Note: the PDK is modified. The flow below ran on IHP SG13G2 with a modified .lib file, in which the cells' delays, pin capacitances and power were randomly rescaled. The results are therefore not those of the original IHP SG13G2. The other PDK files (.lef, .gds, wire RC) are unchanged.

--- src/rtl/mini_src_pkg.sv ---
// Shared Mini SRC control definitions: opcodes, ALU op bit positions,
// sequencer state encoding, instruction classes and datapath strobe bundle.
package mini_src_pkg;

    // Register-register ALU opcodes, IR[31:27]
    localparam logic [4:0] OpAdd  = 5'b00011;
    localparam logic [4:0] OpSub  = 5'b00100;
    localparam logic [4:0] OpAnd  = 5'b00101;
    localparam logic [4:0] OpOr   = 5'b00110;
    localparam logic [4:0] OpRor  = 5'b00111;
    localparam logic [4:0] OpRol  = 5'b01000;
    localparam logic [4:0] OpShr  = 5'b01001;
    localparam logic [4:0] OpShra = 5'b01010;
    localparam logic [4:0] OpShl  = 5'b01011;
    localparam logic [4:0] OpNeg  = 5'b01110;
    localparam logic [4:0] OpMul  = 5'b01111;
    localparam logic [4:0] OpDiv  = 5'b10000;
    localparam logic [4:0] OpNot  = 5'b10001;

    // Bit positions within the one-hot alu_op vector
    localparam int unsigned AluAdd    = 0;
    localparam int unsigned AluSub    = 1;
    localparam int unsigned AluAnd    = 2;
    localparam int unsigned AluOr     = 3;
    localparam int unsigned AluShr    = 4;
    localparam int unsigned AluShra   = 5;
    localparam int unsigned AluShl    = 6;
    localparam int unsigned AluRor    = 7;
    localparam int unsigned AluRol    = 8;
    localparam int unsigned AluNeg    = 9;
    localparam int unsigned AluNot    = 10;
    localparam int unsigned AluMul    = 11;
    localparam int unsigned AluDiv    = 12;
    localparam int unsigned AluInc    = 13;
    localparam int unsigned NumAluOps = 14;

    typedef enum logic [3:0] {
        StIdle, StT0, StT1, StT1w, StT2, StDec, StT3, StT4, StT5, StT6, StHalt
    } state_e;

    typedef enum logic [1:0] {
        ClsBin, ClsUnary, ClsHilo, ClsBad
    } iclass_e;

    // Single-bit datapath strobes, registered as one bundle
    typedef struct packed {
        logic pc_out;
        logic pc_in;
        logic mar_in;
        logic mdr_in;
        logic mdr_out;
        logic ir_in;
        logic y_in;
        logic z_in;
        logic zlow_out;
        logic zhigh_out;
        logic hi_in;
        logic lo_in;
        logic read;
        logic inc_pc;
    } strobes_t;

endpackage

--- src/rtl/instr_decode.sv ---
// Opcode classifier: maps an opcode to its instruction class and the
// one-hot ALU operation it requests. Purely combinational.
module instr_decode
    import mini_src_pkg::*;
#(
    parameter int unsigned OP_W = 5
) (
    input  logic [OP_W-1:0]      i_op,
    output logic [1:0]           o_class,
    output logic [NumAluOps-1:0] o_alu_op
);

    // Opcode lookup; anything not listed is reported as ClsBad
    always_comb begin
        o_class  = ClsBad;
        o_alu_op = '0;
        case (i_op)
            OpAdd:  begin o_class = ClsBin;   o_alu_op[AluAdd]  = 1'b1; end
            OpSub:  begin o_class = ClsBin;   o_alu_op[AluSub]  = 1'b1; end
            OpAnd:  begin o_class = ClsBin;   o_alu_op[AluAnd]  = 1'b1; end
            OpOr:   begin o_class = ClsBin;   o_alu_op[AluOr]   = 1'b1; end
            OpRor:  begin o_class = ClsBin;   o_alu_op[AluRor]  = 1'b1; end
            OpRol:  begin o_class = ClsBin;   o_alu_op[AluRol]  = 1'b1; end
            OpShr:  begin o_class = ClsBin;   o_alu_op[AluShr]  = 1'b1; end
            OpShra: begin o_class = ClsBin;   o_alu_op[AluShra] = 1'b1; end
            OpShl:  begin o_class = ClsBin;   o_alu_op[AluShl]  = 1'b1; end
            OpNeg:  begin o_class = ClsUnary; o_alu_op[AluNeg]  = 1'b1; end
            OpNot:  begin o_class = ClsUnary; o_alu_op[AluNot]  = 1'b1; end
            OpMul:  begin o_class = ClsHilo;  o_alu_op[AluMul]  = 1'b1; end
            OpDiv:  begin o_class = ClsHilo;  o_alu_op[AluDiv]  = 1'b1; end
            default: ;
        endcase
    end

endmodule

--- src/rtl/alu_instr_sequencer.sv ---
// Hardwired control sequencer for Mini SRC register-register ALU instructions:
// fetch (with optional memory wait states), decode, and execute for binary,
// unary and MUL/DIV forms. Outputs are registered Moore decodes of the state.
module alu_instr_sequencer
    import mini_src_pkg::*;
#(
    parameter int unsigned NREGS    = 16,
    parameter int unsigned REG_W    = 4,
    parameter int unsigned MEM_WAIT = 0,
    parameter int unsigned OP_W     = 5
) (
    input  logic                 i_clock,
    input  logic                 i_clear,
    input  logic                 i_start,
    input  logic                 i_run,
    input  logic [31:0]          i_ir,
    output logic [NREGS-1:0]     o_rin,
    output logic [NREGS-1:0]     o_rout,
    output logic                 o_pc_out,
    output logic                 o_pc_in,
    output logic                 o_mar_in,
    output logic                 o_mdr_in,
    output logic                 o_mdr_out,
    output logic                 o_ir_in,
    output logic                 o_y_in,
    output logic                 o_z_in,
    output logic                 o_zlow_out,
    output logic                 o_zhigh_out,
    output logic                 o_hi_in,
    output logic                 o_lo_in,
    output logic                 o_read,
    output logic                 o_inc_pc,
    output logic [NumAluOps-1:0] o_alu_op,
    output logic                 o_busy,
    output logic                 o_done,
    output logic                 o_illegal
);

    localparam logic [2:0] WaitReload = (MEM_WAIT > 0) ? 3'(MEM_WAIT - 1) : 3'd0;

    // State and latched instruction fields
    state_e               r_state, w_state_d;
    logic [2:0]           r_wait_cnt, w_wait_cnt_d;
    logic [REG_W-1:0]     r_ra, r_rb, r_rc, w_ra_d, w_rb_d, w_rc_d;
    iclass_e              r_class, w_class_d;
    logic [NumAluOps-1:0] r_alu, w_alu_d;
    logic                 r_illegal, w_illegal_d;

    // Registered outputs and their next values
    strobes_t             r_strb, w_strb_d;
    logic [NREGS-1:0]     r_rin, r_rout, w_rin_d, w_rout_d;
    logic [NumAluOps-1:0] r_alu_out, w_alu_out_d;
    logic                 r_busy, r_done, w_busy_d, w_done_d;

    // Instruction fields straight from IR, used only while in DEC
    logic [OP_W-1:0]      w_op;
    logic [REG_W-1:0]     w_ir_ra, w_ir_rb, w_ir_rc;
    logic [1:0]           w_dec_class;
    logic [NumAluOps-1:0] w_dec_alu;
    logic                 w_reg_bad;
    logic                 w_unused_ir;

    assign w_op        = i_ir[31 -: OP_W];
    assign w_ir_ra     = i_ir[26 -: REG_W];
    assign w_ir_rb     = i_ir[26 - REG_W -: REG_W];
    assign w_ir_rc     = i_ir[26 - 2 * REG_W -: REG_W];
    assign w_unused_ir = ^i_ir[26 - 3 * REG_W:0];

    instr_decode #(
        .OP_W (OP_W)
    ) u_decode (
        .i_op     (w_op),
        .o_class  (w_dec_class),
        .o_alu_op (w_dec_alu)
    );

    // A register field outside the file is illegal only if the class uses it
    always_comb begin
        w_reg_bad = (32'(w_ir_ra) >= NREGS) || (32'(w_ir_rb) >= NREGS);
        if (iclass_e'(w_dec_class) == ClsBin && 32'(w_ir_rc) >= NREGS) begin
            w_reg_bad = 1'b1;
        end
    end

    // Next-state sequencing and field latching
    always_comb begin
        w_state_d    = r_state;
        w_wait_cnt_d = r_wait_cnt;
        w_ra_d       = r_ra;
        w_rb_d       = r_rb;
        w_rc_d       = r_rc;
        w_class_d    = r_class;
        w_alu_d      = r_alu;
        w_illegal_d  = r_illegal;
        case (r_state)
            StIdle: if (i_start) w_state_d = StT0;
            StT0:   w_state_d = StT1;
            StT1: begin
                if (MEM_WAIT > 0) begin
                    w_state_d    = StT1w;
                    w_wait_cnt_d = WaitReload;
                end else begin
                    w_state_d = StT2;
                end
            end
            StT1w: begin
                if (r_wait_cnt == 3'd0) w_state_d = StT2;
                else                    w_wait_cnt_d = r_wait_cnt - 3'd1;
            end
            StT2:   w_state_d = StDec;
            StDec: begin
                w_ra_d    = w_ir_ra;
                w_rb_d    = w_ir_rb;
                w_rc_d    = w_ir_rc;
                w_class_d = iclass_e'(w_dec_class);
                w_alu_d   = w_dec_alu;
                if (iclass_e'(w_dec_class) == ClsBad || w_reg_bad) begin
                    w_state_d   = StHalt;
                    w_illegal_d = 1'b1;
                end else begin
                    w_state_d = StT3;
                end
            end
            StT3:   w_state_d = StT4;
            StT4:   w_state_d = StT5;
            StT5: begin
                if (r_class == ClsHilo) w_state_d = StT6;
                else                    w_state_d = i_run ? StT0 : StIdle;
            end
            StT6:   w_state_d = i_run ? StT0 : StIdle;
            StHalt: w_state_d = StHalt;
            default: w_state_d = StIdle;
        endcase
    end

    // Moore output decode of the upcoming state, so registers line up with it
    always_comb begin
        w_strb_d    = '0;
        w_alu_out_d = '0;
        w_rin_d     = '0;
        w_rout_d    = '0;
        w_done_d    = 1'b0;
        w_busy_d    = (w_state_d != StIdle) && (w_state_d != StHalt);
        case (w_state_d)
            StT0: begin
                w_strb_d.pc_out      = 1'b1;
                w_strb_d.mar_in      = 1'b1;
                w_strb_d.inc_pc      = 1'b1;
                w_strb_d.z_in        = 1'b1;
                w_alu_out_d[AluInc]  = 1'b1;
            end
            StT1: begin
                w_strb_d.zlow_out = 1'b1;
                w_strb_d.pc_in    = 1'b1;
                w_strb_d.read     = 1'b1;
                w_strb_d.mdr_in   = 1'b1;
            end
            StT1w: begin
                w_strb_d.read   = 1'b1;
                w_strb_d.mdr_in = 1'b1;
            end
            StT2: begin
                w_strb_d.mdr_out = 1'b1;
                w_strb_d.ir_in   = 1'b1;
            end
            StT3: begin
                w_strb_d.y_in = 1'b1;
                if (w_class_d == ClsHilo) w_rout_d[w_ra_d] = 1'b1;
                else                      w_rout_d[w_rb_d] = 1'b1;
            end
            StT4: begin
                w_strb_d.z_in = 1'b1;
                w_alu_out_d   = w_alu_d;
                // Unary ops take their operand from Y, so nothing drives the bus
                if (w_class_d == ClsBin)       w_rout_d[w_rc_d] = 1'b1;
                else if (w_class_d == ClsHilo) w_rout_d[w_rb_d] = 1'b1;
            end
            StT5: begin
                w_strb_d.zlow_out = 1'b1;
                if (w_class_d == ClsHilo) begin
                    w_strb_d.lo_in = 1'b1;
                end else begin
                    w_rin_d[w_ra_d] = 1'b1;
                    w_done_d        = 1'b1;
                end
            end
            StT6: begin
                w_strb_d.zhigh_out = 1'b1;
                w_strb_d.hi_in     = 1'b1;
                w_done_d           = 1'b1;
            end
            default: ;
        endcase
    end

    // State, latched fields and registered outputs; clear zeroes every strobe at once
    always_ff @(posedge i_clock or posedge i_clear) begin
        if (i_clear) begin
            r_state    <= StIdle;
            r_wait_cnt <= 3'd0;
            r_ra       <= '0;
            r_rb       <= '0;
            r_rc       <= '0;
            r_class    <= ClsBin;
            r_alu      <= '0;
            r_illegal  <= 1'b0;
            r_strb     <= '0;
            r_rin      <= '0;
            r_rout     <= '0;
            r_alu_out  <= '0;
            r_busy     <= 1'b0;
            r_done     <= 1'b0;
        end else begin
            r_state    <= w_state_d;
            r_wait_cnt <= w_wait_cnt_d;
            r_ra       <= w_ra_d;
            r_rb       <= w_rb_d;
            r_rc       <= w_rc_d;
            r_class    <= w_class_d;
            r_alu      <= w_alu_d;
            r_illegal  <= w_illegal_d;
            r_strb     <= w_strb_d;
            r_rin      <= w_rin_d;
            r_rout     <= w_rout_d;
            r_alu_out  <= w_alu_out_d;
            r_busy     <= w_busy_d;
            r_done     <= w_done_d;
        end
    end

    assign o_rin       = r_rin;
    assign o_rout      = r_rout;
    assign o_pc_out    = r_strb.pc_out;
    assign o_pc_in     = r_strb.pc_in;
    assign o_mar_in    = r_strb.mar_in;
    assign o_mdr_in    = r_strb.mdr_in;
    assign o_mdr_out   = r_strb.mdr_out;
    assign o_ir_in     = r_strb.ir_in;
    assign o_y_in      = r_strb.y_in;
    assign o_z_in      = r_strb.z_in;
    assign o_zlow_out  = r_strb.zlow_out;
    assign o_zhigh_out = r_strb.zhigh_out;
    assign o_hi_in     = r_strb.hi_in;
    assign o_lo_in     = r_strb.lo_in;
    assign o_read      = r_strb.read;
    assign o_inc_pc    = r_strb.inc_pc;
    assign o_alu_op    = r_alu_out;
    assign o_busy      = r_busy;
    assign o_done      = r_done;
    assign o_illegal   = r_illegal;

    // Shared bus: never more than one driver in any cycle
    logic [NREGS+3:0] w_bus_drivers;
    assign w_bus_drivers = {r_rout, r_strb.pc_out, r_strb.mdr_out, r_strb.zlow_out,
                            r_strb.zhigh_out};

    a_one_bus_driver: assert property (@(posedge i_clock) disable iff (i_clear)
        $onehot0(w_bus_drivers));

endmodule

--- config.mk ---
export PLATFORM = ihp-sg13g2
export DESIGN_NAME = alu_instr_sequencer
export DESIGN_NICKNAME = d
export VERILOG_FILES = /design/src/rtl/mini_src_pkg.sv /design/src/rtl/instr_decode.sv /design/src/rtl/alu_instr_sequencer.sv
export SDC_FILE = /design/constraint.sdc
export NUM_CORES = 1
export LEC_CHECK = 0
export BUFFER_PORTS_ARGS = -buffer_cell sg13g2_buf_2
export CAP_MARGIN = 30
export CORE_MARGIN = 20
export CORE_UTILIZATION = 45
export CTS_CLUSTER_DIAMETER = 150
export DETAILED_ROUTE_END_ITERATION = 12
export GPL_ROUTABILITY_DRIVEN = 0
export GPL_TIMING_DRIVEN = 0
export LIB_FILES = /design/modified/sg13g2_stdcell_typ_1p20V_25C.lib
export PLACE_DENSITY = 0.78
export RECOVER_POWER = 50
export SLEW_MARGIN = 40
export SYNTH_ARGS = -nofsm -noshare
export SYNTH_HDL_FRONTEND = slang
export SYNTH_SLANG_ARGS = --single-unit
--- constraint.sdc ---
create_clock -name i_clock -period 6.45 [get_ports i_clock]
set_input_delay 0.645 -clock i_clock [delete_from_list [all_inputs] [get_ports i_clock]]
set_output_delay 0.645 -clock i_clock [all_outputs]
set_load 0.005 [all_outputs]
--- ihp-sg13g2_excerpts/config.mk ---
# From ihp-sg13g2/config.mk (excerpt)
# A value set with ?= is a default, which the design's own settings replace.
export DONT_USE_CELLS += \
sg13g2_lgcp_1 \
sg13g2_sighold \
sg13g2_slgcp_1 \
sg13g2_dfrbp_2
export IO_PLACER_V ?= Metal2
export IO_PLACER_H ?= Metal3
export MIN_ROUTING_LAYER    ?= Metal2
export MAX_ROUTING_LAYER    ?= Metal5
--- ihp-sg13g2_excerpts/tech.lef ---
# From ihp-sg13g2/lef/sg13g2_tech.lef (excerpt)
LAYER Metal1
  TYPE ROUTING ;
  DIRECTION HORIZONTAL ;
  PITCH 0.42 ;
  WIDTH 0.16 ;
END Metal1
LAYER Metal2
  TYPE ROUTING ;
  DIRECTION VERTICAL ;
  PITCH 0.48 ;
  WIDTH 0.20 ;
END Metal2
LAYER Metal3
  TYPE ROUTING ;
  DIRECTION HORIZONTAL ;
  PITCH 0.42 ;
  WIDTH 0.20 ;
END Metal3
LAYER Metal4
  TYPE ROUTING ;
  DIRECTION VERTICAL ;
  PITCH 0.48 ;
  WIDTH 0.20 ;
END Metal4
LAYER Metal5
  TYPE ROUTING ;
  DIRECTION HORIZONTAL ;
  PITCH 0.42 ;
  WIDTH 0.20 ;
END Metal5
# From ihp-sg13g2/lef/sg13g2_stdcell.lef (excerpt)
SITE CoreSite
  CLASS CORE ;
  SIZE 0.48 BY 3.78 ;
END CoreSite
--- ihp-sg13g2_excerpts/setRC.tcl ---
# From ihp-sg13g2/setRC.tcl (excerpt)
# Resistance in kohm and capacitance in pF, per um of wire. Final timing uses extracted values instead.
set_layer_rc -layer Metal2 -resistance 2.53519E-03 -capacitance 1.69121E-04
set_layer_rc -layer Metal3 -resistance 1.54329E-03 -capacitance 1.82832E-04
set_layer_rc -layer Metal4 -resistance 6.31424E-04 -capacitance 1.66454E-04
set_layer_rc -layer Metal5 -resistance 6.84051E-04 -capacitance 8.57431E-05
set_wire_rc -signal -resistance 2.07259E-03 -capacitance 1.73072E-04
set_wire_rc -clock -resistance 2.48603E-03 -capacitance 1.44812E-04
--- ihp-sg13g2_excerpts/modified/cells.lib ---
/* modified .lib: these are not the original PDK's values */
/* An excerpt, not the whole library; the values are the modified ones that the flow read. Cells:
   for some kinds of gate, the type with the most total area after synthesis of the first run. It
   also covers part of the worst setup path after layout of the first run. Delay tables are given
   for some arcs of that path, cut to the rows and columns near its slews and loads. Of an arc's
   conditions, only those that set its delay on the path are kept. Further tables are examples, with
   their first few index points only. Other cells, attributes and tables are omitted. */
/* /design/modified/sg13g2_stdcell_typ_1p20V_25C.lib (modified) */
library (sg13g2_stdcell_typ_1p20V_25C) {
  delay_model : table_lookup;
  capacitive_load_unit (1,pf);
  leakage_power_unit : "1pW";
  time_unit : "1ns";
  voltage_unit : "1V";
  nom_voltage : 1.2;
  power_lut_template (POWER_7x7ds1) {
    variable_1 : input_transition_time;
    variable_2 : total_output_net_capacitance;
  }
  lu_table_template (TIMING_DELAY_7x7ds1) {
    variable_1 : input_net_transition;
    variable_2 : total_output_net_capacitance;
  }
  power_lut_template (passive_POWER_7x1ds1) {
    variable_1 : input_transition_time;
  }
  cell (sg13g2_a221oi_1) {
    area : 14.5152;
    cell_leakage_power : 149.963;
    pin (Y) {
      direction : "output";
      function : "!((A1*A2)+(B1*B2)+C1)";
      timing () {
        related_pin : "A1";
        timing_sense : negative_unate;
        timing_type : combinational;
        cell_rise (TIMING_DELAY_7x7ds1) {
          index_1 ("0.0186, 0.0966, 0.174");
          index_2 ("0.001, 0.0234");
          values ( \
            "0.155913, 0.448731", \
            "0.1973, 0.493188", \
            "0.226024, 0.526699" \
          );
        }
      }
    }
    pin (A1) {
      direction : "input";
      capacitance : 0.00287755;
    }
    pin (A2) {
      direction : "input";
      capacitance : 0.0029124;
    }
    pin (B1) {
      direction : "input";
      capacitance : 0.00283679;
    }
    pin (B2) {
      direction : "input";
      capacitance : 0.00292997;
    }
    pin (C1) {
      direction : "input";
      capacitance : 0.00277022;
    }
  }
  cell (sg13g2_and2_1) {
    area : 9.072;
    cell_leakage_power : 134.858;
    pin (X) {
      direction : "output";
      function : "(A*B)";
      timing () {
        related_pin : "A";
        timing_sense : positive_unate;
        timing_type : combinational;
        cell_rise (TIMING_DELAY_7x7ds1) {
          index_1 ("0.0186, 0.0966, 0.174");
          index_2 ("0.001, 0.0234, 0.039");
          values ( \
            "0.0702754, 0.143187, 0.189512", \
            "0.104396, 0.17834, 0.224584", \
            "0.126788, 0.201607, 0.248091" \
          );
        }
      }
    }
    pin (A) {
      direction : "input";
      capacitance : 0.0021866;
    }
    pin (B) {
      direction : "input";
      capacitance : 0.00218106;
    }
  }
  cell (sg13g2_buf_8) {
    area : 23.5872;
    cell_leakage_power : 1032.11;
    pin (X) {
      direction : "output";
      function : "A";
      timing () {
        related_pin : "A";
        timing_sense : positive_unate;
        timing_type : combinational;
        cell_rise (TIMING_DELAY_7x7ds1) {
          index_1 ("0.174, 0.3294, 0.6408");
          index_2 ("0.001, 0.1872");
          values ( \
            "0.228273, 0.374914", \
            "0.296919, 0.452174", \
            "0.391566, 0.565264" \
          );
        }
      }
    }
    pin (A) {
      direction : "input";
      capacitance : 0.00685262;
    }
  }
  cell (sg13g2_dfrbpq_1) {
    area : 48.9888;
    cell_leakage_power : 556.462;
    pin (Q) {
      direction : "output";
      function : "IQ";
      timing () {
        related_pin : "CLK";
        timing_sense : non_unate;
        timing_type : rising_edge;
        cell_fall (TIMING_DELAY_7x7ds1) {
          index_1 ("0.0186, 0.0966");
          index_2 ("0.001, 0.0234, 0.039");
          values ( \
            "0.302399, 0.409871, 0.477713", \
            "0.376112, 0.483832, 0.551942" \
          );
        }
      }
    }
    pin (CLK) {
      direction : "input";
      capacitance : 0.00285277;
      internal_power () {
        rise_power (passive_POWER_7x1ds1) {
          index_1 ("0.0186, 0.0966, 0.174");
          values ( \
            "0.0146922, 0.0141785, 0.0142136" \
          );
        }
      }
    }
    pin (D) {
      direction : "input";
      capacitance : 0.00146221;
    }
    pin (RESET_B) {
      direction : "input";
      capacitance : 0.00523926;
    }
    ff (IQ,IQN) {
      clear : "RESET_B'";
      clocked_on : "CLK";
      next_state : "D";
    }
  }
  cell (sg13g2_inv_1) {
    area : 5.4432;
    cell_leakage_power : 54.8128;
    pin (Y) {
      direction : "output";
      function : "!(A)";
      timing () {
        related_pin : "A";
        timing_sense : negative_unate;
        timing_type : combinational;
        cell_rise (TIMING_DELAY_7x7ds1) {
          index_1 ("0.0186, 0.0966, 0.174");
          index_2 ("0.001, 0.0234, 0.039");
          values ( \
            "0.027968, 0.11546, 0.174266", \
            "0.0541734, 0.173235, 0.234385", \
            "0.0672646, 0.219001, 0.287282" \
          );
        }
      }
    }
    pin (A) {
      direction : "input";
      capacitance : 0.00192119;
    }
  }
  cell (sg13g2_mux2_1) {
    area : 18.144;
    cell_leakage_power : 266.046;
    pin (X) {
      direction : "output";
      function : "(!S*A0)+(S*A1)";
      timing () {
        related_pin : "A0";
        timing_sense : positive_unate;
        timing_type : combinational;
        cell_rise (TIMING_DELAY_7x7ds1) {
          index_1 ("0.0186, 0.0966, 0.174");
          index_2 ("0.001, 0.0234, 0.039");
          values ( \
            "0.093315, 0.176728, 0.229158", \
            "0.135262, 0.219067, 0.271612", \
            "0.163806, 0.248666, 0.30138" \
          );
        }
      }
    }
    pin (A0) {
      direction : "input";
      capacitance : 0.00258591;
    }
    pin (A1) {
      direction : "input";
      capacitance : 0.00268269;
    }
    pin (S) {
      direction : "input";
      capacitance : 0.00469679;
    }
  }
  cell (sg13g2_nand2b_1) {
    area : 9.072;
    pin (Y) {
      direction : "output";
      function : "!(!A_N*B)";
      timing () {
        related_pin : "A_N";
        timing_sense : positive_unate;
        timing_type : combinational;
        cell_fall (TIMING_DELAY_7x7ds1) {
          index_1 ("0.0186, 0.0966");
          index_2 ("0.001, 0.0234");
          values ( \
            "0.0845779, 0.214226", \
            "0.128058, 0.258507" \
          );
        }
      }
    }
    pin (A_N) {
      direction : "input";
      capacitance : 0.00208523;
    }
    pin (B) {
      direction : "input";
      capacitance : 0.00281359;
    }
  }
  cell (sg13g2_nand3_1) {
    area : 9.072;
    cell_leakage_power : 110.725;
    pin (Y) {
      direction : "output";
      function : "!(A*B*C)";
    }
    pin (A) {
      direction : "input";
      capacitance : 0.00267819;
    }
    pin (B) {
      direction : "input";
      capacitance : 0.00279883;
    }
    pin (C) {
      direction : "input";
      capacitance : 0.00277063;
    }
  }
  cell (sg13g2_nor2_2) {
    area : 10.8864;
    pin (Y) {
      direction : "output";
      function : "!(A+B)";
      timing () {
        related_pin : "B";
        timing_sense : negative_unate;
        timing_type : combinational;
        cell_rise (TIMING_DELAY_7x7ds1) {
          index_1 ("0.0966, 0.174");
          index_2 ("0.001, 0.0234, 0.039, 0.0648");
          values ( \
            "0.061386, 0.158558, 0.214111, 0.30373", \
            "0.0739537, 0.192319, 0.252786, 0.344873" \
          );
        }
      }
    }
    pin (A) {
      direction : "input";
      capacitance : 0.00493282;
    }
    pin (B) {
      direction : "input";
      capacitance : 0.00476367;
    }
  }
  cell (sg13g2_nor3_1) {
    area : 9.072;
    cell_leakage_power : 117.904;
    pin (Y) {
      direction : "output";
      function : "!(A+B+C)";
      internal_power () {
        related_pin : "C";
        rise_power (POWER_7x7ds1) {
          index_1 ("0.0186, 0.0966");
          index_2 ("0.001, 0.0234, 0.039");
          values ( \
            "0.005742, 0.00637361, 0.00636118", \
            "0.00548106, 0.00595892, 0.00598808" \
          );
        }
      }
    }
    pin (A) {
      direction : "input";
      capacitance : 0.00255933;
    }
    pin (B) {
      direction : "input";
      capacitance : 0.00256892;
    }
    pin (C) {
      direction : "input";
      capacitance : 0.00246395;
    }
  }
  cell (sg13g2_o21ai_1) {
    area : 9.072;
    cell_leakage_power : 167.165;
    pin (Y) {
      direction : "output";
      function : "!((A1+A2)*B1)";
      timing () {
        related_pin : "B1";
        timing_sense : negative_unate;
        timing_type : combinational;
        when : "(!A1 * A2)";
        cell_rise (TIMING_DELAY_7x7ds1) {
          index_1 ("0.0966, 0.174, 0.3294");
          index_2 ("0.001, 0.0234");
          values ( \
            "0.0764878, 0.225302", \
            "0.0956438, 0.280678", \
            "0.122793, 0.369611" \
          );
        }
      }
      internal_power () {
        related_pin : "B1";
        rise_power (POWER_7x7ds1) {
          index_1 ("0.0186, 0.0966");
          index_2 ("0.001, 0.0234");
          values ( \
            "0.00245112, 0.00319442", \
            "0.00222914, 0.00285281" \
          );
        }
      }
    }
    pin (A1) {
      direction : "input";
      capacitance : 0.00262981;
    }
    pin (A2) {
      direction : "input";
      capacitance : 0.00260567;
    }
    pin (B1) {
      direction : "input";
      capacitance : 0.00250351;
    }
  }
  cell (sg13g2_or2_1) {
    area : 9.072;
    cell_leakage_power : 81.5754;
    pin (X) {
      direction : "output";
      function : "(A+B)";
      timing () {
        related_pin : "A";
        timing_sense : positive_unate;
        timing_type : combinational;
        cell_rise (TIMING_DELAY_7x7ds1) {
          index_1 ("0.0186, 0.0966, 0.174");
          index_2 ("0.001, 0.0234");
          values ( \
            "0.0935687, 0.203086", \
            "0.15526, 0.265646", \
            "0.195045, 0.306874" \
          );
        }
      }
    }
    pin (A) {
      direction : "input";
      capacitance : 0.00249344;
    }
    pin (B) {
      direction : "input";
      capacitance : 0.00232009;
    }
  }
  cell (sg13g2_xor2_1) {
    area : 14.5152;
    cell_leakage_power : 158.943;
    pin (X) {
      direction : "output";
      function : "(A^B)";
      timing () {
        related_pin : "A";
        timing_sense : non_unate;
        timing_type : combinational;
        cell_rise (TIMING_DELAY_7x7ds1) {
          index_1 ("0.0186, 0.0966");
          index_2 ("0.001, 0.0234, 0.039");
          values ( \
            "0.116278, 0.377521, 0.556445", \
            "0.172932, 0.443059, 0.622565" \
          );
        }
      }
    }
    pin (A) {
      direction : "input";
      capacitance : 0.00574527;
    }
    pin (B) {
      direction : "input";
      capacitance : 0.00513561;
    }
  }
}
(results with the modified .lib)
Word-level counts from Yosys, hierarchy flattened
Cells that the tools add are included.
{ "word_totals": {"regBits": 95, "output_inout_bits": 63} }
{ "op_classes": {"reduce_logical": 16, "add_sub_neg": 1, "muxes": 51, "bitwise_logic": 1, "magnitude_cmp": 6, "n_eq_ne": 35} }
{ "op_table": {"columns": ["op", "count"], "rows": [
  ["$mux 16", 5],
  ["$pmux 4 s11", 1],
  ["$pmux 16 s2", 1],
  ["$eq 5x4->1 const B", 6],
  ["$eq 4x3->1 const B", 7],
  ["$mux 4", 7],
  ["$mux 1", 26],
  ["$eq 4x4->1 const B", 5],
  ["$eq 5x3->1 const B", 4],
  ["$eq 4x2->1 const B", 4],
  ["$lt 4x5->1 const B", 3],
  ["$mux 14", 1],
  ["$mux 13", 1],
  ["$demux 1 s4", 3],
  ["$ge 4x1->1 const B", 3],
  ["$eq 5x5->1 const B", 2],
  ["$reduce_or 2->1", 5],
  ["$reduce_or 9->1", 1],
  ["$eq 4x1->1 const B", 2],
  ["$eq 2x2->1 const B", 3],
  ["$mux 2", 3],
  ["$pmux 2 s3", 1],
  ["$eq 5x2->1 const B", 1],
  ["$logic_and 1x1->1", 4],
  ["other kinds (9)", 11]
]} }

Depth between registers and ports, before layout
Gate-level depths: netlist of the first run.
{ "depth": {"word_depth": 9, "mapped_depth": 8, "mapped_depth_nobuf": 5} }

Modules after synthesis
Synthesis of the first run repeated with hierarchy kept, for this count alone.
{ "hier_totals": {"cells_unflattened": 413, "area_unflattened_um2": 7726.7} }
{ "by_module_without_submodules": {"columns": ["module", "cells_each", "n_inst", "area_per_inst_um2"], "rows": [
  ["alu_instr_sequencer", 376, 1, 7394.7],
  ["instr_decode", 37, 1, 331.9]
]} }

Worst setup path after synthesis of the first run
OpenSTA, ideal clock, no wires.
{ "synth_path": {"kind": "input to register", "start": "input i_ir[28]", "end": "register r_rout[12] (netlist: o_rout[12])", "path_slack_ns": 4.415, "arrival_time_ns": 1.784, "setup_time_ns": 0.251, "required_ns": 6.199, "path_stages": 7, "cell_sequence": "buf_8 nand2_2 or3_1 a21oi_2 buf_8 nand4_1 nand3_1"} }
{ "synth_via": {"elab_chain_cells": 8, "word_cells_on_any_way": 29, "cone_classes": "eq/ne: 17; mux: 8; reduce/logical: 4"} }
{ "synth_lines": {"columns": ["item", "line", "text"], "rows": [
  ["from (decl)", "alu_instr_sequencer.sv:16", "input logic [31:0] i_ir,"],
  ["$eq 5x2->1 (tied with other cells)", "instr_decode.sv:17", "case (i_op)"],
  ["$reduce_or 9->1 (no source line) or $reduce_or 2->1 (tied branches)", null, null],
  ["$pmux 2 s3 (*)", "instr_decode.sv:17", null],
  ["$eq 2x2->1 or $mux 2 (tied branches)", "alu_instr_sequencer.sv:117, alu_instr_sequencer.sv:95", null],
  ["$mux 4 or $eq 2x2->1 (tied branches)", "alu_instr_sequencer.sv:117, alu_instr_sequencer.sv:168, alu_instr_sequencer.sv:176", null],
  ["$pmux 4 s11 or $mux 16 (tied branches)", "alu_instr_sequencer.sv:95, alu_instr_sequencer.sv:176", null],
  ["$eq 4x3->1 or $mux 16 (tied branches)", "alu_instr_sequencer.sv:144, alu_instr_sequencer.sv:175", null],
  ["$pmux 16 s2 (*)", "alu_instr_sequencer.sv:144", "case (w_state_d)"],
  ["named net w_rout_d[12]", "alu_instr_sequencer.sv:51", "logic [NREGS-1:0] r_rin, r_rout, w_rin_d, w_rout_d;"],
  ["to (signal assigned)", "alu_instr_sequencer.sv:224", "r_rout <= w_rout_d;"],
  ["to (decl)", "alu_instr_sequencer.sv:51", null]
]} }
The timed path passes the listed nets; every way through them passes the cells marked *.
A chain may end at the register's enable or synchronous reset.

Final worst setup path of the first run
{ "layout_path": {"start": "register r_state[1]", "end": "register r_ra[0]"} }
{ "layout_via": {"elab_chain_cells": 2} }
{ "layout_lines": {"columns": ["item", "line", "text"], "rows": [
  ["from (decl)", "alu_instr_sequencer.sv:42", "state_e r_state, w_state_d;"],
  ["from (signal assigned)", "alu_instr_sequencer.sv:199", "r_state <= StIdle;"],
  ["from (signal assigned)", "alu_instr_sequencer.sv:214", "r_state <= w_state_d;"],
  ["$eq 4x3->1", "alu_instr_sequencer.sv:95", "case (r_state)"],
  ["$mux 4", "alu_instr_sequencer.sv:95", null],
  ["named net w_ra_d[0]", "alu_instr_sequencer.sv:44", "logic [REG_W-1:0] r_ra, r_rb, r_rc, w_ra_d, w_rb_d, w_rc_d;"],
  ["to (signal assigned)", "alu_instr_sequencer.sv:216", "r_ra <= w_ra_d;"],
  ["to (decl)", "alu_instr_sequencer.sv:44", null]
]} }
The timed path passes the listed nets, and every way through them passes these cells.

The excerpt's cells in the synthesized netlist of the first run
{ "synth_cell_usage": {"columns": ["cell_type", "count", "area_um2"], "rows": [
  ["dfrbpq_1", 93, 4556.0],
  ["o21ai_1", 43, 390.1],
  ["nor3_1", 32, 290.3],
  ["buf_8", 11, 259.5],
  ["nand3_1", 25, 226.8],
  ["and2_1", 23, 208.7],
  ["nand2b_1", 17, 154.2],
  ["a221oi_1", 10, 145.2],
  ["inv_1", 25, 136.1],
  ["mux2_1", 6, 108.9],
  ["or2_1", 6, 54.4],
  ["nor2_2", 2, 21.8],
  ["xor2_1", 1, 14.5],
  ["other types (21)", 189, 1839.3],
  ["all cells", 483, 8405.6]
]} }

Cell delays on the worst setup path of the routed design of the first run
With extracted wires. A load is pins plus wire; the timer also models wire resistance, so a delay can differ from the table's value at that load.
{ "layout_path_start": {"kind": "register to register", "launch_clock_arrival_ns": 0.6505} }
{ "layout_arcs": {"columns": ["cell_type", "pins", "edges", "input_wire_delay_ns", "input_transition_ns", "fanout", "output_load_pF", "arc_delay_ns"], "rows": [
  ["dfrbpq_1", "CLK to Q", "rise to fall", 0.0000, 0.0780, 3, 0.0132, 0.4171],
  ["nand2b_1", "A_N to Y", "fall to fall", 0.0002, 0.0956, 1, 0.0028, 0.1377],
  ["buf_2", "A to X", "fall to fall", 0.0000, 0.0579, 8, 0.0402, 0.2552],
  ["nor2_2", "B to Y", "fall to rise", 0.0006, 0.1429, 7, 0.0383, 0.2340],
  ["buf_8", "A to X", "rise to rise", 0.0009, 0.2158, 3, 0.0100, 0.2539],
  ["buf_1", "A to X", "rise to rise", 0.0001, 0.0549, 8, 0.0439, 0.3629],
  ["buf_8", "A to X", "rise to rise", 0.0004, 0.3542, 3, 0.0105, 0.3125],
  ["buf_1", "A to X", "rise to rise", 0.0000, 0.0676, 8, 0.0474, 0.3917],
  ["nand2_1", "B to Y", "rise to fall", 0.0005, 0.3818, 1, 0.0065, 0.1846],
  ["o21ai_1", "B1 to Y", "fall to rise", 0.0001, 0.1212, 1, 0.0058, 0.1166]
]} }
{ "layout_capture": {"arrival_time_ns": 3.3194, "required_ns": 6.7890, "path_slack_ns": 3.4696} }

(results with the modified .lib)
==> impl_results.md, run 1 <==
- Layout overhead on the synthesized area: 14.5%
- Via Count: ~4000
- Maximum clock rate: 336 MHz
- Die height: 177 µm
- Initial antenna violation count: 0
- Hold path depth: 3
- Root buffer cell: buf_4
- Vias per inst: 6.64
- Fill cell count: 1012
- Post-CTS Setup Inserts: 0
- Nets: 645
- Number of distinct library cells after synthesis: 34
- Leakage: 0.840 µW
- Placed Area: roughly 9300 µm²
- Largest net degree at the start of global routing: 17
- GRT Total Usage: just under 8%
- Congestion Overflow GR: 0
- Max-slew violations: 0
- DR WL/cell: between 20 and 30 µm
- # DRC: 0
- Max VDD drop: 3.68 mV
- H-tree levels: 4
- Core ar.: between 15000 and 20000 µm²
- Sequential area share after synthesis: 54.2%
- Slew HR: 79.3%
- First-pass GRT wire length: 27300 µm
- Final setup fails: 0
- DR WL Metal4: slightly above 1000 µm
- Setup slack, reg-to-reg: 3.47 ns
- Mapped Cells: slightly below 500
- Outcome: complete, but fails checks
- Ant diodes: 0
- Post-Synthesis Net Count: 519
- Routed WL: 17600 µm
- Worst-Skew Late Latency: 0.66 ns
- Initial Util: 46.6%
- Synthesized area: 8410 µm²
- Crit path time final: roughly 3.0 ns
- Port bufs: 74
- RR Startpoint: r_state[1]
- R2r worst-path depth: 9
- Antenna viol nets, final: 0
- Final std cells w/o fill: 610
- CP Class: reg -> reg
- Unrepaired setup endpoints after global routing: no
- Hold_buf cts: 0
- Io pins: 99
- Period utilisation layout: 46.2%
- Max_cap viols: 0
- # rows: 35
- Pre-Repair DR Iteration Count: 5
- Max-fanout violation count: 1
- Crit path DAT: ~3.3 ns
- CTS Sinks: between 90 and 100
- Vias in the first global route: 4042
- Min-Delay Startpoint: i_ir[17]
- Warnings from Yosys: 1
- WL Metal3: between 7000 and 8000 µm
- Maximum fanout along the worst path: 8
- Critical Path Source Type: flop
- Post-CTS Resized: 0
- RR Endpoint: r_ra[0]
- CP endpoint kind: flop
- CTS buffer count: 17
- Metal2 wire length: 9060 µm
- Syn avg cell area: 17.4 µm²
- Die Wd: roughly 180 µm
- Post-Route Skew: 0.0109 ns
- Final hold viol count: 0
- Most common flop cell mapped by yosys: dfrbpq_1
- Design area: 9630 µm²
- FF+latch count, synth: 93
- DIE AREA: 31200 µm²
- Hold endpoint: r_rc[2]
- CTS tree: built
- Total power: between 2000 and 2500 µW
- Worst min-delay path category: in -> reg
- Pwr/cell area: 223 nW/µm²
- Failing checks: max-fanout violations
- Share of layout cells above drive strength 1: a little over an eighth
- Least-Margin Pin Slew: 0.518 ns
- Clock Pin Slew Worst Setup and Hold Paths: 0.08 ns
- Post-DP HPWL: 14100 µm
- Final setup TNS: 0 ns
- DP Cell Count: 590
- N_taps: 0
- Required @ worst endpoint: 6.79 ns
- CTS Buffer Depth: 2
- Drt initial violations: 375
[critical path, cell delays in order, from the launching register on]
cell	delay [ns]
dfrbpq_1	0.42
nand2b_1	0.14
buf_2	0.26
nor2_2	0.23
buf_8	0.25
buf_1	0.36
buf_8	0.31
buf_1	0.39
nand2_1	0.18
o21ai_1	0.12
[metal layers]
layer	GRT usage [%]	up-vias	part of all wire, %
Metal4	0.308	10	5.8
Metal2	20.2	1852	51
Metal5	0.0340	-	0.40
Metal3	11.6	202	42
Metal1	-	1985	-
[placed cells by master, fill, tap and decap left out, drive strengths merged]
cell and instances:
o21ai 43, nor4 9, nand2b 18, or2 6, mux2 6, nand3 25, buf 167, and3 4
or4 1, and2 23, nand2 33, a22oi 13, nor2b 16, nand4 13, a21o 7, nand3b 3
nor2 41, a221oi 10, inv 25, dfrbpq 93, or3 3, dlygate4sd2 1, xor2 1, nor3 33
a21oi 16
[state kept, by name (all words and copies together) (netlist names), 2 cells and up]
register / count
o_alu_op: 14
o_rin: 16
o_rout: 16
r_alu: 14
r_class: 2
r_ra: 4
r_rb: 4
r_rc: 4
r_state: 4
r_wait_cnt: 3
[metrics by stage]
| stage | util [%] | setup slack, ns | hold WS [ns] |
|---|---|---|---|
| floorplan | - | 2.80 | 0.453 |
| global placement | 50.3 | 1.96 | 0.475 |
| detailed placement | 51.7 | 2.79 | 0.480 |
| CTS | 54.1 | 3.46 | 0.260 |
| global route | 53.4 | 3.26 | 0.223 |
| finish | 53.4 | 3.47 | 0.284 |
[worst max-delay path by stage]
stage                           from           to  slack [ns]  cells past startpoint
after floorplan              i_clear  o_alu_op[0]        2.80                      1
after global placement       i_clear    o_rin[11]        1.96                      2
after detailed placement     i_clear     o_rin[5]        2.79                      7
after CTS                 r_state[1]      r_ra[0]        3.46                      9
after global routing      r_state[1]      r_ra[0]        3.26                      9
final                     r_state[1]      r_ra[0]        3.47                      9
[layout make-up]
class	count	area, µm²	share of cell area, %
flip-flops and latches	93	4560	47.3
multi-input cells	324	3130	32.6
repair buffers	107	813	8.44
plain buffers	41	552	5.73
clock buffers	20	435	4.52
inverters	25	136	1.41
[synth_stat cells, types with 6 or more instances]
master	instances	area share, %
nand2_1	27	2.3
nand2b_1	17	1.8
nand4_1	13	1.7
a21oi_1	15	1.6
o21ai_1	43	4.6
mux2_1	6	1.3
a22oi_1	13	1.7
nor4_1	6	0.78
or2_1	6	0.65
buf_1	12	1.0
buf_2	7	0.76
a221oi_1	10	1.7
dfrbpq_1	93	54
buf_4	11	1.9
buf_8	11	3.1
and2_1	23	2.5
nand3_1	25	2.7
inv_1	25	1.6
a21o_1	7	1.1
nor3_1	32	3.5
nor2_1	39	3.4
nand2_2	6	0.78
nor2b_1	12	1.3
[kinds of logic (layout without fill, tap and decap cells)]
| family | after synthesis | count (layout) | share of synthesized area [%] |
|---|---|---|---|
| mux | 6 | 6 | 1.30 |
| flops | 93 | 93 | 54.2 |
| buf+inv | 66 | 193 | 8.40 |
| compound gates | 89 | 89 | 10.9 |
| simple gates | 228 | 228 | 25.0 |
| xor+xnor | 1 | 1 | 0.173 |
[where the power goes]
part	switching [µW]	internal, µW
Sequential	32.7	1240
Clock	140	244
Combinational	247	246
Note: power is estimated with default switching activity, not from simulation.
==> run 2: changes to the inputs <==
--- a/config.mk
+++ b/config.mk
@@ -5,6 +5,7 @@
 export SDC_FILE = /design/constraint.sdc
 export NUM_CORES = 1
 export LEC_CHECK = 0
+export ABC_AREA = 1
 export BUFFER_PORTS_ARGS = -buffer_cell sg13g2_buf_2
 export CAP_MARGIN = 30
 export CORE_MARGIN = 20
@@ -14,7 +15,7 @@
 export GPL_ROUTABILITY_DRIVEN = 0
 export GPL_TIMING_DRIVEN = 0
 export LIB_FILES = /design/modified/sg13g2_stdcell_typ_1p20V_25C.lib
-export PLACE_DENSITY = 0.78
+export PLACE_DENSITY = 0.81
 export RECOVER_POWER = 50
 export SLEW_MARGIN = 40
 export SYNTH_ARGS = -nofsm -noshare
==> constraint.sdc (replaced) <==
create_clock -name i_clock -period 2.5 [get_ports i_clock]
set_input_delay 0.25 -clock i_clock [delete_from_list [all_inputs] [get_ports i_clock]]
set_output_delay 0.25 -clock i_clock [all_outputs]
set_load 0.005 [all_outputs]
(results with the modified .lib)
==> run 2 against run 1 <==
Effect of this change:
- the flow finishes with violations (max-fanout violations, negative setup slack)
- highest routed layer unchanged
- global-route usage decreased by 0.39 points
- sequential power grew to 2.6 times the previous value
- maximum frequency rose by 14%
- count of clock-buffer cells in the layout stayed put
- critical path type unchanged
- clock skew is essentially flat
==> impl_results.md, run 2 <==
- Outcome: complete, but fails checks
- Failing checks: max-fanout violations, negative setup slack
- CTS Sinks: 93
- Initial antenna violation count: 0
- Commonest non-fill, non-tap cell in the layout: buf_2
- Maximum fanout along the worst path: 5
- Final setup fails: 12
- Total power: approximately 6200 µW
- Pwr/cell area: around 600 nW/µm²
- CTS tree: built
- Max_cap viols: 0
- # DRC: 0
- Vias per inst: 5.78
- Largest family of logic cells by synthesized area: simple AND/OR/NAND/NOR gates
- Required @ worst endpoint: roughly 2.9 ns
- Period utilisation layout: 104%
- Warnings from Yosys: 1
- Slew HR: 81.6%
- Clock share of power: 15.7%
- Post-Route Skew: between 0.01 and 0.015 ns
- Post-DP HPWL: 12700 µm
- Largest net degree at the start of global routing: 17
- Mapped Cells: 494
- Root buffer cell: buf_4
- Congestion Overflow GR: 0
- Design area: around 10000 µm²
- Combinational power share: 31.9%
- Max-fanout violation count: 1
- Initial Util: 47.0%
- # rows: 34
- Sequential area share after synthesis: 56.7%
- DIE AREA: 30100 µm²
- Via Count: 3831
- Antenna viol nets, final: 0
- CTS buffer count: 17
- Most frequent cells in the layout: buf_2 (93), dfrbpq_1 (89), nand2_1 (82)
- N_taps: 0
- Yosys top cell area share: between 50% and 60%
- Final hold viol count: 0
- Final std cells w/o fill: 663
- Max VDD drop: 11.2 mV
- Vias in the first global route: 3803
- Clock Pin Slew Worst Setup and Hold Paths: 0.08 ns
- CTS Buffer Depth: 2
- Worst min-delay path category: in -> reg
- Most common flop cell mapped by yosys: dfrbpq_1
- Synth area leader: dfrbpq_1
- Worst-Skew Late Latency: ~0.66 ns
- Sw Share: 21.8%
- Core ar.: 17100 µm²
- Worst setup margin: -0.110 ns
- Port bufs: 83
- Drt initial violations: 297
- Xor/xnor share of the synthesized area: 0.181%
- Ant diodes: 0
- DR WL/cell: approximately 25 µm
- Final setup TNS: -0.520 ns
- Flop pwr share: 52.4%
- FF+latch count, synth: 93
- First-pass GRT wire length: around 25000 µm
- CP Class: reg -> reg
- Maximum clock rate: 383 MHz
- Synthesized area: 8030 µm²
- Layout overhead on the synthesized area: 27.2%
- Pre-Repair DR Iteration Count: 4
- H-tree levels: 4
- Simple-Gate Fraction of Synth Area: around 29%
- Compound-Gate Fraction of Synth Area: 5.69%
- Internal Power: ~5000 µW
- Die height: 174 µm
- Most common cell in the netlist: nand2_1
- Die Wd: 174 µm
- Critical Path Source Type: flop
- Share of layout cells above drive strength 1: 35.1%
- CP endpoint kind: flop
- Crit path time final: 2.61 ns
- GRT Total Usage: 7.37%
- Top cells by area, synth: dfrbpq_1 (57%), nand2_1 (9.8%), nor2_1 (8.0%)
- Routed WL: 16700 µm
- Mux cell area share after synthesis: 0.249%
- Syn avg cell area: 16.3 µm²
- DP Cell Count: 608
- Post-Synthesis Net Count: 530
- Max-slew violations: 0
- Crit path DAT: around 3.0 ns
- Commonest cells in the netlist: nand2_1 (108), dfrbpq_1 (93), nor2_1 (88)
- Unrepaired setup endpoints after global routing: yes
- Pre-CTS setup slack: -1.11 ns
- Number of distinct library cells after synthesis: 29
- Leakage: roughly 0.73 µW
- Switching power: ~1400 µW
- Placed Area: 9010 µm²
- Nets: ~700
- Io pins: 99
- Least-Margin Pin Slew: 0.460 ns
-- run 2: changes by cell type in the layout (fill, tap and decap cells not counted), sizes merged, moves of 11 or more --
| cell | before | now |
|---|---|---|
| nand2 | 33 | 113 |
| buf | 167 | 178 |
| nor2 | 41 | 93 |
| nand2b | 18 | 2 |
| o21ai | 43 | 18 |
| nand3 | 25 | 12 |
| and2 | 23 | 7 |
| inv | 25 | 57 |
| nor3 | 33 | 15 |
| dlygate4sd3 | 0 | 11 |
-- run 2: worst paths after layout --
path                       startpoint    endpoint  slack, ns  cells after the start
hold reg to reg             r_alu[13]   r_alu[13]       0.54                      2
max in group asynchronous     i_clear    o_rin[3]       0.58                      6
hold / removal               i_ir[26]     r_ra[3]       0.05                      3
setup / recovery           r_state[2]  o_rout[10]      -0.11                     15
setup reg to reg           r_state[2]  o_rout[10]      -0.11                     15
min in group asynchronous     i_clear     r_rc[3]       0.42                      3
-- run 2: cell families after synthesis --
family | Yosys count
xor+xnor | 1
buf+inv | 77
simple gates | 279
compound gates | 43
flops | 93
mux | 1
-- run 2: per-stage QoR --
step	util, %	hold slack, ns
finish	59.8	0.0499
global route	59.8	0.00993
CTS	57.9	0.00124
detailed placement	52.7	0.504
global placement	51.4	0.484
floorplan	-	0.460
-- run 2: final cells by class --
| class | count | area (µm²) |
|---|---|---|
| timing repair buffer | 149 | 1510 |
| multi-input combinational | 324 | 2990 |
| inverter | 57 | 376 |
| sequential | 93 | 4560 |
| clock buffer | 20 | 435 |
| buffer | 20 | 345 |
| fill | 880 | 6870 |
-- run 2: layer usage --
layer | routed length (µm) | track usage (%) | vias to the layer above
Metal2 | 8950 | 19.4 | 1721
Metal3 | 6890 | 11.0 | 148
Metal5 | 31 | 0 | -
Metal1 | - | - | 1960
Metal4 | 816 | 0.104 | 2
-- run 2: timing repair --
item | CTS | global route
cloned | 0 | 0
setup endpoints to repair | 63 | 41
gates resized for setup | 40 | 56
hold endpoints to repair | 8 | 3
setup buffers | 16 | 8
pin swaps | 7 | 25
hold buffers | 8 | 3
-- run 2: worst max-delay path, stage by stage, from the launching register on --
cell and delay, ns:
dfrbpq_2 0.42, inv_4 0.05, nor2_2 0.06, inv_2 0.05
nor2_2 0.14, buf_8 0.23, buf_16 0.16, buf_2 0.18
nor2b_1 0.07, a21oi_2 0.15, buf_1 0.22, nand2_2 0.15
nor2_1 0.13, nor2_1 0.07, nand3b_1 0.19, nand2_2 0.11
-- run 2: power groups by stage --
stage               combinational, µW  sequential [µW]  clock (µW)
floorplan                        1140             3330           0
global placement                 1470             3330           0
detailed placement               1580             3340           0
CTS                              1790             3260        1000
global route                     2130             3270        1060
finish                           1990             3260         978
==> run 3: changes to the inputs <==
--- a/config.mk
+++ b/config.mk
@@ -9,13 +9,13 @@
 export BUFFER_PORTS_ARGS = -buffer_cell sg13g2_buf_2
 export CAP_MARGIN = 30
 export CORE_MARGIN = 20
-export CORE_UTILIZATION = 45
+export CORE_UTILIZATION = 50
 export CTS_CLUSTER_DIAMETER = 150
 export DETAILED_ROUTE_END_ITERATION = 12
 export GPL_ROUTABILITY_DRIVEN = 0
 export GPL_TIMING_DRIVEN = 0
 export LIB_FILES = /design/modified/sg13g2_stdcell_typ_1p20V_25C.lib
-export PLACE_DENSITY = 0.81
+export PLACE_DENSITY = 0.88
 export RECOVER_POWER = 50
 export SLEW_MARGIN = 40
 export SYNTH_ARGS = -nofsm -noshare
(results with the modified .lib)
==> run 3 against run 2 <==
Effect of this change:
- the flow still finishes with violations (max-fanout violations, negative setup slack)
- maximum frequency shrank 1.1%
- combinational power grew 3%
- via count grew 5.8%
- non-clock buffer count grew 3
- highest routed layer unchanged
==> impl_results.md, run 3 (synthesis results as in run 2) <==
- Max-fanout violation count: 1
- Via Count: 4055
- Post-Route Skew: 0.0141 ns
- DIE AREA: about 28000 µm²
- RR Startpoint: r_state[2]
- Initial Util: approximately 53%
- Nets: ~700
- Worst setup margin: -0.139 ns
- Failing checks: max-fanout violations, negative setup slack
- Post-DP HPWL: between 10000 and 15000 µm
- Least-Margin Pin Slew: between 0.4 and 0.5 ns
- CP endpoint kind: flop
- Hold path depth: 4
- Vias per inst: 6.09
- GRT Total Usage: under 10%
- Die Wd: 167 µm
- Design area: 10300 µm²
- Worst-Skew Late Latency: ~0.67 ns
- RR Endpoint: o_rout[12]
- # rows: 32
- Crit path time final: between 2 and 3 ns
- Io pins: 99
- Leakage: between 0.5 and 0.6 µW
- Ant diodes: 0
- Maximum fanout along the worst path: 8
- Final setup fails: 17
- Routed WL: 17500 µm
- DR WL/cell: approximately 26 µm
- Required @ worst endpoint: 2.93 ns
- CTS tree: built
- Largest net degree at the start of global routing: 17
- Die height: 167 µm
- Max-slew violations: 0
- Clock Pin Slew Worst Setup and Hold Paths: 0.08 ns
- Critical Path Source Type: flop
- Final hold viol count: 0
- Period utilisation layout: 106%
- Crit path DAT: 3.07 ns
- CTS buffer count: 17
- Most frequent cells in the layout: buf_2 (98), dfrbpq_1 (89), nand2_1 (83)
- Slew HR: 80.5%
- Maximum clock rate: 379 MHz
- # DRC: 0
- First-pass GRT wire length: 25800 µm
- Unrepaired setup endpoints after global routing: yes
- Max VDD drop: 9.94 mV
- Pre-Repair DR Iteration Count: 4
- Setup slack, reg-to-reg: -0.14 ns
- Commonest non-fill, non-tap cell in the layout: buf_2
- Initial antenna violation count: 0
- Hold endpoint: r_alu[9]
- H-tree levels: 4
- Worst min-delay path category: in -> reg
- Drt initial violations: 329
- CP Class: reg -> reg
- Core ar.: around 15000 µm²
- CTS Buffer Depth: 2
- Placed Area: 9010 µm²
- Layout overhead on the synthesized area: 28.0%
- Antenna viol nets, final: 0
- Pwr/cell area: 614 nW/µm²
- Outcome: complete, but fails checks
- Root buffer cell: buf_4
- N_taps: 0
- CTS Sinks: 93
- Share of layout cells above drive strength 1: 35.9%
- Port bufs: 83
- Max_cap viols: 0
- Congestion Overflow GR: 0
- Min-Delay Startpoint: i_ir[27]
- R2r worst-path depth: 16
- Core Util, Final: ~67%
- Vias in the first global route: 3886
==> run 3: cell count changes in the layout (fill, tap and decap cells not counted), sizes merged <==
cell | before | now
buf | 178 | 180
dlygate4sd3 | 11 | 12
==> run 3: repair_timing <==
action / CTS / global route
pin swaps: 7 / 20
hold buffers: 7 / 5
setup endpoints to repair: 65 / 52
setup buffers: 18 / 9
gates resized for setup: 46 / 58
hold endpoints to repair: 7 / 5
==> run 3: power breakdown <==
| part | total [µW] | switching (µW) | internal, µW |
|---|---|---|---|
| Combinational | 2050 | 1010 | 1050 |
| Sequential | 3270 | 53.3 | 3210 |
| Clock | 988 | 355 | 632 |
==> run 3: cell type report <==
type	count	area [µm²]
clock buffer	20	435
multi-input combinational	324	2990
fill	642	4990
timing repair buffer	152	1550
sequential	93	4560
buffer	20	356
inverter	57	381
==> run 3: per-layer routing <==
| metal | vias up | GRT usage (%) | routed length, µm |
|---|---|---|---|
| Metal1 | 1954 | - | - |
| Metal2 | 1863 | 21.8 | 9320 |
| Metal3 | 231 | 11.6 | 7030 |
| Metal4 | 7 | 0.0806 | 1100 |
| Metal5 | - | 0 | 44 |
==> run 3: worst max-delay path, stage by stage (launching register included) <==
cell	delay [ns]
dfrbpq_2	0.42
inv_4	0.05
nor2_2	0.07
inv_2	0.05
nor2_2	0.15
buf_8	0.24
buf_16	0.16
buf_16	0.15
buf_16	0.15
nor2b_2	0.04
a21oi_2	0.11
inv_2	0.07
nor3_2	0.26
nand3_1	0.19
nand2_1	0.14
nand2_2	0.09
nand2_2	0.06
==> run 3: worst max-delay path by stage <==
stage | endpoint | from | slack, ns | cells after the start
floorplan | o_alu_op[0] | i_clear | 0.49 | 1
global placement | o_rout[7] | i_clear | 0.006 | 2
detailed placement | o_rout[4] | r_state[2] | -1.05 | 15
CTS | o_rout[6] | r_state[2] | -0.05 | 16
global route | o_rout[15] | r_state[2] | -0.26 | 16
finish | o_rout[12] | r_state[2] | -0.14 | 16
==> run 3: metrics by stage <==
step                setup TNS (ns)  instances  hold WS (ns)  setup slack, ns  power, µW
global placement                 0        577         0.482          0.00563       4800
finish                       -1.40        666        0.0395           -0.139       6310
CTS                        -0.0933        653       0.00984          -0.0463       6070
detailed placement          -46.42        608         0.500            -1.05       4920
floorplan                        0        494         0.460            0.495       4470
global route                 -3.72        666        0.0240           -0.259       6530
